$ cat config.mk
export PLATFORM = asap7
export DESIGN_NAME = timer_periph
export DESIGN_NICKNAME = d
export VERILOG_FILES = /design/src/rtl/timer_pkg.sv /design/src/rtl/timer_prescaler.sv /design/src/rtl/timer_periph.sv
export SDC_FILE = /design/constraint.sdc
export NUM_CORES = 1
export LEC_CHECK = 0
export ABC_AREA = 1
export BUFFER_PORTS_ARGS = -buffer_cell BUFx2_ASAP7_75t_R
export CAP_MARGIN = 10
export CORE_ASPECT_RATIO = 1.2
export CORE_MARGIN = 1.5
export CORE_UTILIZATION = 35
export CORNER = TC
export CTS_CLUSTER_DIAMETER = 15
export CTS_CLUSTER_SIZE = 14
export DETAILED_ROUTE_END_ITERATION = 12
export PLACE_DENSITY = 0.6
export SYNTH_ARGS = -nofsm -noshare
export SYNTH_HDL_FRONTEND = slang
export SYNTH_SLANG_ARGS = --single-unit
$ cat constraint.sdc
# times in ps, capacitances in fF
create_clock -name clk -period 310 [get_ports clk]
set_clock_uncertainty 5 [all_clocks]
set_input_delay 46.5 -clock clk [delete_from_list [all_inputs] [get_ports clk]]
set_output_delay 46.5 -clock clk [all_outputs]
set_load 1 [all_outputs]
$ cat src/rtl/timer_pkg.sv
// Register map, CTRL bit positions and FSM states shared by the timer peripheral.
// The CTRL read-back word is assembled here so all field positions live in one place.
package timer_pkg;

  localparam logic [1:0] OFF_CTRL   = 2'd0;
  localparam logic [1:0] OFF_LOAD   = 2'd1;
  localparam logic [1:0] OFF_COUNT  = 2'd2;
  localparam logic [1:0] OFF_STATUS = 2'd3;

  localparam int CTRL_EN          = 0;
  localparam int CTRL_AUTO_RELOAD = 1;
  localparam int CTRL_IRQ_EN      = 2;
  localparam int PRESCALE_LSB     = 8;
  localparam int PRESCALE_MSB     = 15;
  localparam int STATUS_EXPIRED   = 0;

  typedef enum logic {IDLE, RUN} timerState_t;

  function automatic logic [15:0] ctrlWord(input logic en, input logic autoReload,
                                           input logic irqEn, input logic [7:0] prescale);
    logic [15:0] w;
    w = '0;
    w[CTRL_EN]                    = en;
    w[CTRL_AUTO_RELOAD]           = autoReload;
    w[CTRL_IRQ_EN]                = irqEn;
    w[PRESCALE_MSB:PRESCALE_LSB]  = prescale;
    return w;
  endfunction

endpackage

$ cat src/rtl/timer_prescaler.sv
// Tick divider: one-cycle tick every div+1 enabled cycles; clear restarts the period.
// Tick is combinational from the counter; no backpressure.
module timer_prescaler (
  input  logic       clk,
  input  logic       rst,
  input  logic       clear,
  input  logic       en,
  input  logic [7:0] div,
  output logic       tick
);

  logic [7:0] cnt;

  // A clearing cycle starts a fresh period, so it must not also emit a tick.
  assign tick = en & ~clear & (cnt == div);

  always_ff @(posedge clk) begin
    if (rst || clear) begin
      cnt <= '0;
    end else if (en) begin
      cnt <= (cnt == div) ? 8'd0 : cnt + 8'd1;
    end
  end

endmodule

$ cat src/rtl/timer_periph.sv
// Memory-mapped down-counter timer (CTRL/LOAD/COUNT/STATUS); prescaler built under TIMER_PRESCALER_EN.
// Writes land on the strobed edge and read back next cycle; always accepts, no backpressure.
module timer_periph
  import timer_pkg::*;
#(
  parameter int WIDTH = 32
) (
  input  logic             clk,
  input  logic             rst,
  input  logic             we,
  input  logic [1:0]       addr,
  input  logic [WIDTH-1:0] wdata,
  output logic [WIDTH-1:0] rdata,
  output logic             irq
);

  timerState_t      state, stateNext;
  logic             ctrlEn, ctrlEnNext;
  logic             ctrlAutoReload, ctrlAutoReloadNext;
  logic             ctrlIrqEn, ctrlIrqEnNext;
  logic [WIDTH-1:0] load, loadNext;
  logic [WIDTH-1:0] count, countNext;
  logic             expired, expiredNext;
  logic             expSet;
  logic             tick;
  logic [7:0]       prescale;

`ifdef TIMER_PRESCALER_EN
  logic clearPresc;

  assign clearPresc = we && (addr == OFF_CTRL) && wdata[CTRL_EN];

  always_ff @(posedge clk) begin
    if (rst) begin
      prescale <= '0;
    end else if (we && (addr == OFF_CTRL)) begin
      prescale <= wdata[PRESCALE_MSB:PRESCALE_LSB];
    end
  end

  timer_prescaler uPrescaler (
    .clk   (clk),
    .rst   (rst),
    .clear (clearPresc),
    .en    (state == RUN),
    .div   (prescale),
    .tick  (tick)
  );
`else
  assign prescale = '0;
  assign tick     = (state == RUN);
`endif

  always_comb begin
    stateNext          = state;
    ctrlEnNext         = ctrlEn;
    ctrlAutoReloadNext = ctrlAutoReload;
    ctrlIrqEnNext      = ctrlIrqEn;
    loadNext           = load;
    countNext          = count;
    expiredNext        = expired;
    expSet             = 1'b0;

    if ((state == RUN) && tick) begin
      if (count == '0) begin
        expSet = 1'b1;
        if (ctrlAutoReload) begin
          countNext = load;
        end else begin
          ctrlEnNext = 1'b0;
          stateNext  = IDLE;
        end
      end else begin
        countNext = count - WIDTH'(1);
      end
    end

    // Bus writes override the tick; a STATUS clear loses to a same-cycle expiry.
    if (we) begin
      case (addr)
        OFF_CTRL: begin
          ctrlEnNext         = wdata[CTRL_EN];
          ctrlAutoReloadNext = wdata[CTRL_AUTO_RELOAD];
          ctrlIrqEnNext      = wdata[CTRL_IRQ_EN];
          stateNext          = wdata[CTRL_EN] ? RUN : IDLE;
        end
        OFF_LOAD: begin
          loadNext  = wdata;
          countNext = wdata;
        end
        OFF_STATUS: begin
          if (wdata[STATUS_EXPIRED]) expiredNext = 1'b0;
        end
        default: ;
      endcase
    end

    if (expSet) expiredNext = 1'b1;
  end

  always_ff @(posedge clk) begin
    if (rst) begin
      state          <= IDLE;
      ctrlEn         <= 1'b0;
      ctrlAutoReload <= 1'b0;
      ctrlIrqEn      <= 1'b0;
      load           <= '0;
      count          <= '0;
      expired        <= 1'b0;
    end else begin
      state          <= stateNext;
      ctrlEn         <= ctrlEnNext;
      ctrlAutoReload <= ctrlAutoReloadNext;
      ctrlIrqEn      <= ctrlIrqEnNext;
      load           <= loadNext;
      count          <= countNext;
      expired        <= expiredNext;
    end
  end

  always_comb begin
    rdata = '0;
    case (addr)
      OFF_CTRL:   rdata = WIDTH'(ctrlWord(ctrlEn, ctrlAutoReload, ctrlIrqEn, prescale));
      OFF_LOAD:   rdata = load;
      OFF_COUNT:  rdata = count;
      OFF_STATUS: rdata[STATUS_EXPIRED] = expired;
      default:    rdata = '0;
    endcase
  end

  assign irq = expired & ctrlIrqEn;

endmodule
# ---- Word level (Yosys, flattened, before mapping)
# Cells that the tools add are included.
dict set report op_classes {
  add_sub_neg 1
  eq_ne 3
  mux 24
  n_bitwise 1
  n_reduce_logical 8
}
# op count
set op_table {}
lappend op_table {{2-to-1 mux 32 bit} 5}
lappend op_table {{case mux 31 bit (3 select lines)} 1}
lappend op_table {{zero test 32 bit} 1}
lappend op_table {{subtractor 32 x 1 -> 32 bit (second input constant)} 1}
lappend op_table {{2-to-1 mux 1 bit} 17}
lappend op_table {{nonzero test 2 bit} 3}
lappend op_table {{equality test 2 bit (second input constant)} 2}
lappend op_table {{case mux 1 bit (4 select lines)} 1}
lappend op_table {{AND reduction 2 bit} 2}
lappend op_table {{AND reduction 3 bit} 1}
lappend op_table {{equality test 2 x 1 -> 1 bit (second input constant)} 1}
lappend op_table {{zero test 2 bit} 1}
lappend op_table {{bitwise AND 1 bit} 1}
dict set report totals {
  in_bits 37
  wordCells 44
  reg_bits 69
  output_inout_bits 33
}

# ---- Logic depth before layout (Yosys ltp)
# Gate-level depths: netlist of the first run.
dict set report depth {
  word_depth 5
  mapped_depth 11
  ltp_nobuf 10
}

# ---- Worst setup path before layout of the first run
# Ideal clock, no wire load.
dict set report synth_path {
  kind {flip-flop to flip-flop}
  from {register count[0]}
  to {register count[24]}
  path_stages_with_launch 11
  t_arrival_ps 289.9
  setup_ps 21.5
  n_path_buf 1
  required_time_ps 283.5
  path_slack_ps -6.4
  synth_period_minus_slack_ps 316.4
  cell_sequence {DFFHQNx1 NAND2x2 NOR2x2 AND2x4 INVx4 NOR2x2 NAND2x2 OAI22x1 BUFx6f AOI21x1 AOI21x1}
}
dict set report synth_between {
  elab_chain_cells 5
  elab_cells_between_ends 6
  classes_between {1 x add/sub; 4 x mux; 1 x reduce/logical}
}
# item line_no
set synth_rtl {}
lappend synth_rtl {{start: declaration} timer_periph.sv:22} ;# logic [WIDTH-1:0] count, countNext;
lappend synth_rtl {{start signal: assignment} timer_periph.sv:116} ;# count <= countNext;
lappend synth_rtl {{subtractor 32 x 1 -> 32 bit / zero test 32 bit (equally long branches)} {timer_periph.sv:74, timer_periph.sv:65}}
lappend synth_rtl {{2-to-1 mux 32 bit (*)} timer_periph.sv:65} ;# if (count == '0) begin
lappend synth_rtl {{2-to-1 mux 32 bit (*)} timer_periph.sv:64} ;# if ((state == RUN) && tick) begin
lappend synth_rtl {{2-to-1 mux 32 bit} timer_periph.sv:80} ;# case (addr)
lappend synth_rtl {{2-to-1 mux 32 bit (*)} timer_periph.sv:79} ;# if (we) begin
# Mark *: on every way between the ends. The rest lies on a longest branch, timed or not.
# A chain may end at the register's enable or synchronous reset.

# ---- Final worst setup path of the first run
dict set report layout_path {
  from {register count[0]}
  to {register count[15]}
}
# The elaborated chain is that of the path after synthesis.

==> metrics.cfg, run 1 <==
[die]
dieArea_um2 = 320
die_h_um = 19.3
start_util_pct = 35.9
ios = 70
coreArea_um2 = 216
num_rows = 59
die_width_um = 16.6

[synth]
yosysTopAreaCellShare_pct = 25.9
syn_avg_cell_area_um2 = 0.114
syn_area_um2 = 77.6
synth.area.top_cells = DFFHQNx1 (26%), AOI21x1 (12%), NAND2x1 (8.3%)
synth_nets = 719
synth_top_area_cell = DFFHQNx1
yosysWarnings = 1
ys_types = 28
ys_seq_area_share_pct = 25.9
synth-seq-cells = 69
syn_inst = 682

[critical_path]
worstPathArrival_ps = 350
endpoint_kind = flop
r2r.worst_path.cells = 10
cp-startpoint = count[0]
reg2reg_from = count[0]
cp-start-kind = flop
worstSetupPathType = flop to flop
cp.required_ps = 362
path_max_fanout = 7

[sta]
fin_crit_sh_pct = 96.2
rsz0062_at_grt = yes
slew_headroom_pct = 57.6
drv_slew = 0
clock.fmax_ghz = 3.35
hold_violations = 0
period_minus_slack_ps = 298
setup_viol = 0
tightest_slew_ps = 136

[clock_tree]
clkTransAtPathRegs_ps = 24
clock_path_buffers = 2
cts.sinks = 69
insertion_delay_ps = 66
tritoncts = built
numCtsBuffers = 9
cts_root_buf = BUFx4
htreeDepth = 3

[hold_path]
hold_class = input pin to flop
hold_start = wdata[30]
whs_path_depth = 3

[final_layout]
drive_gt1_share_pct = 28.4
layout_common_cells = AOI21x1 (83), INVx1 (81), NAND2x1 (74), BUFx2 (71), DFFHQNx1 (69)
nets = 822
fin_util_pct = 42.3
syn_to_final_growth_pct = 17.7
diodes = 0
final_common_cell = AOI21x1

[route]
routedWlPerCell_um = 2.14
ant_nets = 0
totalWireLength_um = 1950
drt_first_pass_iters = 3
vias = 6162
drc_errors = 0
via_per_inst = 6.79
dr.first_iter.drc_count = 94

[placement]
port_buffers = 69
place_hpwl_um = 1470
place.gp.congestion = 0.559

[global_route]
grtUsagem2_pct = 16.2
grtUsagem3_pct = 15.7
grt_pass1_wl_um = 3000
grt.busiest_layer = M2
m4_usage_pct = 1.41
track_usage_pct = 7.35
grt_pass1_vias = 5766
grt_max_degree = 50
grt_overflow = 0

[power_and_ir_drop]
seqPwrFrac_pct = 32.8
powerDensity_nw_per_um2 = 9580
leakagePower_nw = 87.4
switching_power_uw = 325
p_sw_share_pct = 37.1
p_int_uw = 551
ir_drop_uv = 2760
clkPwrFrac_pct = 25.7
total_power_uw = 875
p_comb_share_pct = 41.4

[run_status]
outcome = finished, final reports clean

[run]
drv_cap = 0

==> registers in the layout, indices dropped and copies added (netlist names) <==
name / count
state: 1
ctrlIrqEn: 1
ctrlAutoReload: 1
ctrlEn: 1
expired: 1
load: 32
count: 32
==> area by class of cell <==
cell class	count	area, um2
Clock buffer	13	1.88
Clock inverter	3	0.248
Fill cell	1208	125
Inverter	82	3.63
Multi-Input combinational cell	488	50.6
Sequential cell	69	20.1
Tap cell	118	3.44
Timing Repair Buffer	135	11.4
==> synth_stat cells, drive strengths merged <==
master  count
OR4         2
OAI21      39
OR2         2
BUF        43
AO22       31
OA21       27
NAND3      13
OAI22       1
AND2       30
AO21       59
AO31        1
AND4       13
NOR3        4
AOI22       1
INV        82
OR3         1
NOR2       60
AOI21      83
XOR2        7
NAND2      77
DFFHQN     69
AND3       37
==> stage by stage <==
step / hold slack (ps) / worst slack [ps] / cell area, um2 / TNS, ps / std cells
2_1_floorplan: 52.3 / -6.37 / 77.6 / -70.4 / 682
3_3_place_gp: 60.9 / 3.21 / 88.2 / 0 / 884
3_5_place_dp: 61.7 / 0.701 / 88.2 / 0 / 884
4_1_cts: 1.44 / 0.0868 / 90.6 / 0 / 903
5_1_grt: 0.909 / -0.0165 / 91.4 / -0.0165 / 908
6_report: 3.77 / 11.9 / 91.4 / 0 / 908
==> logic make-up (layout without fill, tap and decap cells) <==
kind of cell | count (synthesis) | in the layout | share of synthesized area (%)
AND/OR/NAND/NOR | 239 | 239 | 29.3
XOR/XNOR | 7 | 7 | 1.45
buffers and inverters | 125 | 233 | 8.90
AO/OA/AOI/OAI | 242 | 242 | 34.5
flip-flops | 69 | 69 | 25.9
==> power groups by stage <==
stage               combinational [mW]  sequential, mW  clock (mW)
floorplan                        0.281           0.303           0
global placement                 0.351           0.299           0
detailed placement               0.352           0.299           0
CTS                              0.354           0.287       0.229
global route                     0.379           0.288       0.236
finish                           0.363           0.287       0.225
==> timing repair <==
action                                  4_1_cts  5_1_grt
resized for setup                             0        9
setup buffers                                 1        5
gates cloned                                  0        0
endpoints found under the setup margin        5       32
endpoints found under the hold margin         2        0
pin swaps                                     0        1
hold buffers                                  2        0
==> worst paths after layout <==
kind                     to  slack, ps
setup reg to reg  count[15]         12
setup / recovery  count[15]         12
hold / removal     load[30]          4
hold reg to reg     load[0]         62
==> critical path: stages, from the launching register on <==
cell and delay (ps):
DFFHQNx1 63, NAND2x2 23, NOR2x2 21, AND2x4 31, INVx4 12, NOR2x2 19
NAND2x2 20, OAI22x1 26, BUFx3 37, AOI21x1 17, AOI21x1 12
==> per-layer routing <==
layer	vias up	routed length (um)	part of all wire, %
M7	-	0	0
M6	0	0	0
M5	0	51	2.6
M4	49	121	6.2
M3	238	988	51
M2	3384	786	40
M1	2491	-	-
(Power assumes the default switching activity.)
==> run 2: changes to the inputs <==
Clock period 310 ps to 260 ps, I/O delays scaled along.
==> run 2 against run 1 <==
Net effect:
- combinational power grew 52%
- final area grew 14%
- critical endpoint is now count[10]
- critical path type unchanged
- fmax grew 2.8%
- non-clock buffer count grew 112
- count of clock-buffer cells in the layout is the same
- highest routed layer unchanged
- the run now ends with setup timing unresolved
- worst hold slack gained 2.0 ps
- global-route usage grew 0.24 points
==> metrics.cfg, run 2 (synthesis gave the netlist of run 1 again) <==
[critical_path]
cp-start-kind = flop
worstSetupPathType = flop to flop
reg2reg_from = count[24]
path_max_fanout = 8  ; +1
r2r_end = count[10]
cp.required_ps = 304  ; -58 ps
slowest_stage = DFFHQNx1
cp-startpoint = count[24]
r2r.worst_path.cells = 10  ; unchanged
endpoint_kind = flop
regToRegSetupSlack_ps = -30  ; -42 ps
path_cells = AND4x1, NAND2x1, NOR2x1, BUFx3, AND2x4, BUFx6f, NAND2x1, AOI21x1, OAI21x1, AOI21x1
worstPathArrival_ps = 334  ; -16 ps
path_buf_inv = 2  ; unchanged
cpLargestDelayFamily = simple AND/OR/NAND/NOR gates
max_stage_delay_ps = 65  ; +2 ps

[global_route]
grt_overflow = 0  ; unchanged
grt_max_degree = 36  ; -28%
grt_pass1_wl_um = 3100  ; +3.2%
track_usage_pct = 7.59  ; +0.24 points
grt_pass1_vias = 6218  ; +7.8%

[power_and_ir_drop]
p_int_uw = 750  ; +36%
ir_drop_uv = 3810  ; +38%
p_comb_share_pct = 46.9  ; +5.5 points
clkPwrFrac_pct = 23.9  ; -1.8 points
seqPwrFrac_pct = 29.2  ; -3.6 points
switching_power_uw = 424  ; +31%
leakagePower_nw = 110  ; +26%
p_sw_share_pct = 36.1  ; -0.96 points
powerDensity_nw_per_um2 = 11300  ; +18%

[sta]
period_minus_slack_ps = 290  ; -8.13 ps
drv_slew = 0  ; unchanged
hold_violations = 0  ; unchanged
rsz0062_at_grt = yes
setup_viol = 33  ; +33
tightest_slew_ps = 115  ; -20.7 ps
final.setup.tns_ps = -758  ; -758 ps
fin_crit_sh_pct = 112  ; +15 points
setup_slack_ps = -30.0  ; -41.9 ps
slew_headroom_pct = 64.1  ; +6.5 points
whs_ps = 5.81  ; +2.05 ps
clock.fmax_ghz = 3.45  ; +2.8%

[placement]
pre_cts_slack_ps = -28.3  ; -29.0 ps
place_inst = 931  ; +5.3%
port_buffers = 69  ; unchanged
place_hpwl_um = 1540  ; +5.0%
place.gp.congestion = 0.548  ; -1.9%

[hold_path]
hold_start = wdata[4]
hold_end = count[4]
whs_path_depth = 4  ; +1
hold_class = input pin to flop

[die]
die_width_um = 16.6  ; unchanged
num_rows = 59  ; unchanged
start_util_pct = 35.9  ; unchanged
die_h_um = 19.3  ; unchanged
dieArea_um2 = 320  ; unchanged
ios = 70  ; unchanged
coreArea_um2 = 216  ; unchanged

[route]
vias = 6721  ; +9.1%
totalWireLength_um = 2060  ; +5.9%
dr.first_iter.drc_count = 65  ; -31%
wl_m3_um = 1100  ; +11%
drt_first_pass_iters = 3  ; unchanged
wl_m2_um = 746  ; -5.1%
ant_nets = 0  ; unchanged
routedWlPerCell_um = 2.02  ; -5.8%
via_per_inst = 6.59  ; -2.9%
wl_m4_um = 142  ; +17%
drc_errors = 0  ; unchanged

[final_layout]
syn_to_final_growth_pct = 33.9
layout_common_cells = BUFx3 (150), AOI21x1 (83), BUFx2 (72), NAND2x1 (71), DFFHQNx1 (69)
ff_latch_area_um2 = 20.1  ; unchanged
fillers = 1225  ; +1.4%
largest_registers = count x32, load x32
diodes = 0  ; unchanged
drive_gt1_share_pct = 42.9  ; +15 points
nets = 934  ; +14%
multiInputGateArea_um2 = 51.7  ; +2.2%
stdcell_count = 1020  ; +12%
final_common_cell = BUFx3

[clock_tree]
cts.sinks = 69  ; unchanged
tritoncts = built
insertion_delay_ps = 65  ; about the same
htreeDepth = 3  ; unchanged
clock_path_buffers = 2  ; unchanged
clkTransAtPathRegs_ps = 25  ; about the same
cts_root_buf = BUFx4
numCtsBuffers = 9  ; unchanged

[run_status]
violations = setup timing
outcome = finished, violations left

[run]
drv_cap = 0  ; unchanged

run 2: per-stage QoR:
stage / area, um2 / util (%) / power [mW]
5_1_grt: 104 / 48.1 / 1.21
2_1_floorplan: 77.8 / - / 0.701
3_5_place_dp: 93.2 / 43.2 / 0.839
4_1_cts: 98.8 / 45.7 / 1.13
6_report: 104 / 48.1 / 1.17
3_3_place_gp: 93.2 / 43.2 / 0.838
run 2: final cells by class:
type | count | area share, %
multi-input combinational | 488 | 49.8
tap | 118 | 3.31
clock buffer | 13 | 1.91
clock inverter | 3 | 0.238
timing repair buffer | 247 | 21.3
sequential | 69 | 19.4
inverter | 82 | 4.05
run 2: layer usage:
metal	global-route usage [%]	part of all wire, %	up-vias
M7	0	0	-
M6	0	0	0
M5	2.31	3.6	0
M4	1.62	6.9	66
M3	16.9	53	292
M2	15.6	36	3650
M1	-	-	2713
run 2: tightest hold or removal path: stages:
cell and delay, ps:
BUFx2 15, AND3x1 17, AOI21x1 10, AOI21x1 9
run 2: worst max path at each step:
stage | endpoint | cells after the start
finish | count[10] | 10
global route | count[17] | 9
CTS | count[19] | 9
detailed placement | count[21] | 10
global placement | count[19] | 9
floorplan | count[24] | 10
run 2: power groups by stage:
| stage | clock network, mW | registers [mW] | logic [mW] |
|---|---|---|---|
| after floorplan | 0 | 0.361 | 0.339 |
| after CTS | 0.282 | 0.343 | 0.510 |
| after detailed placement | 0 | 0.356 | 0.483 |
| after global placement | 0 | 0.356 | 0.482 |
| after global routing | 0.294 | 0.343 | 0.572 |
| final | 0.281 | 0.343 | 0.550 |
run 2: timing repair:
action                                  CTS  global route
setup buffers                            13            45
hold buffers                             16             0
gates cloned                              1             1
endpoints found under the setup margin   53            64
resized for setup                        26            59
pin swaps                                 7            18
endpoints found under the hold margin    27             0
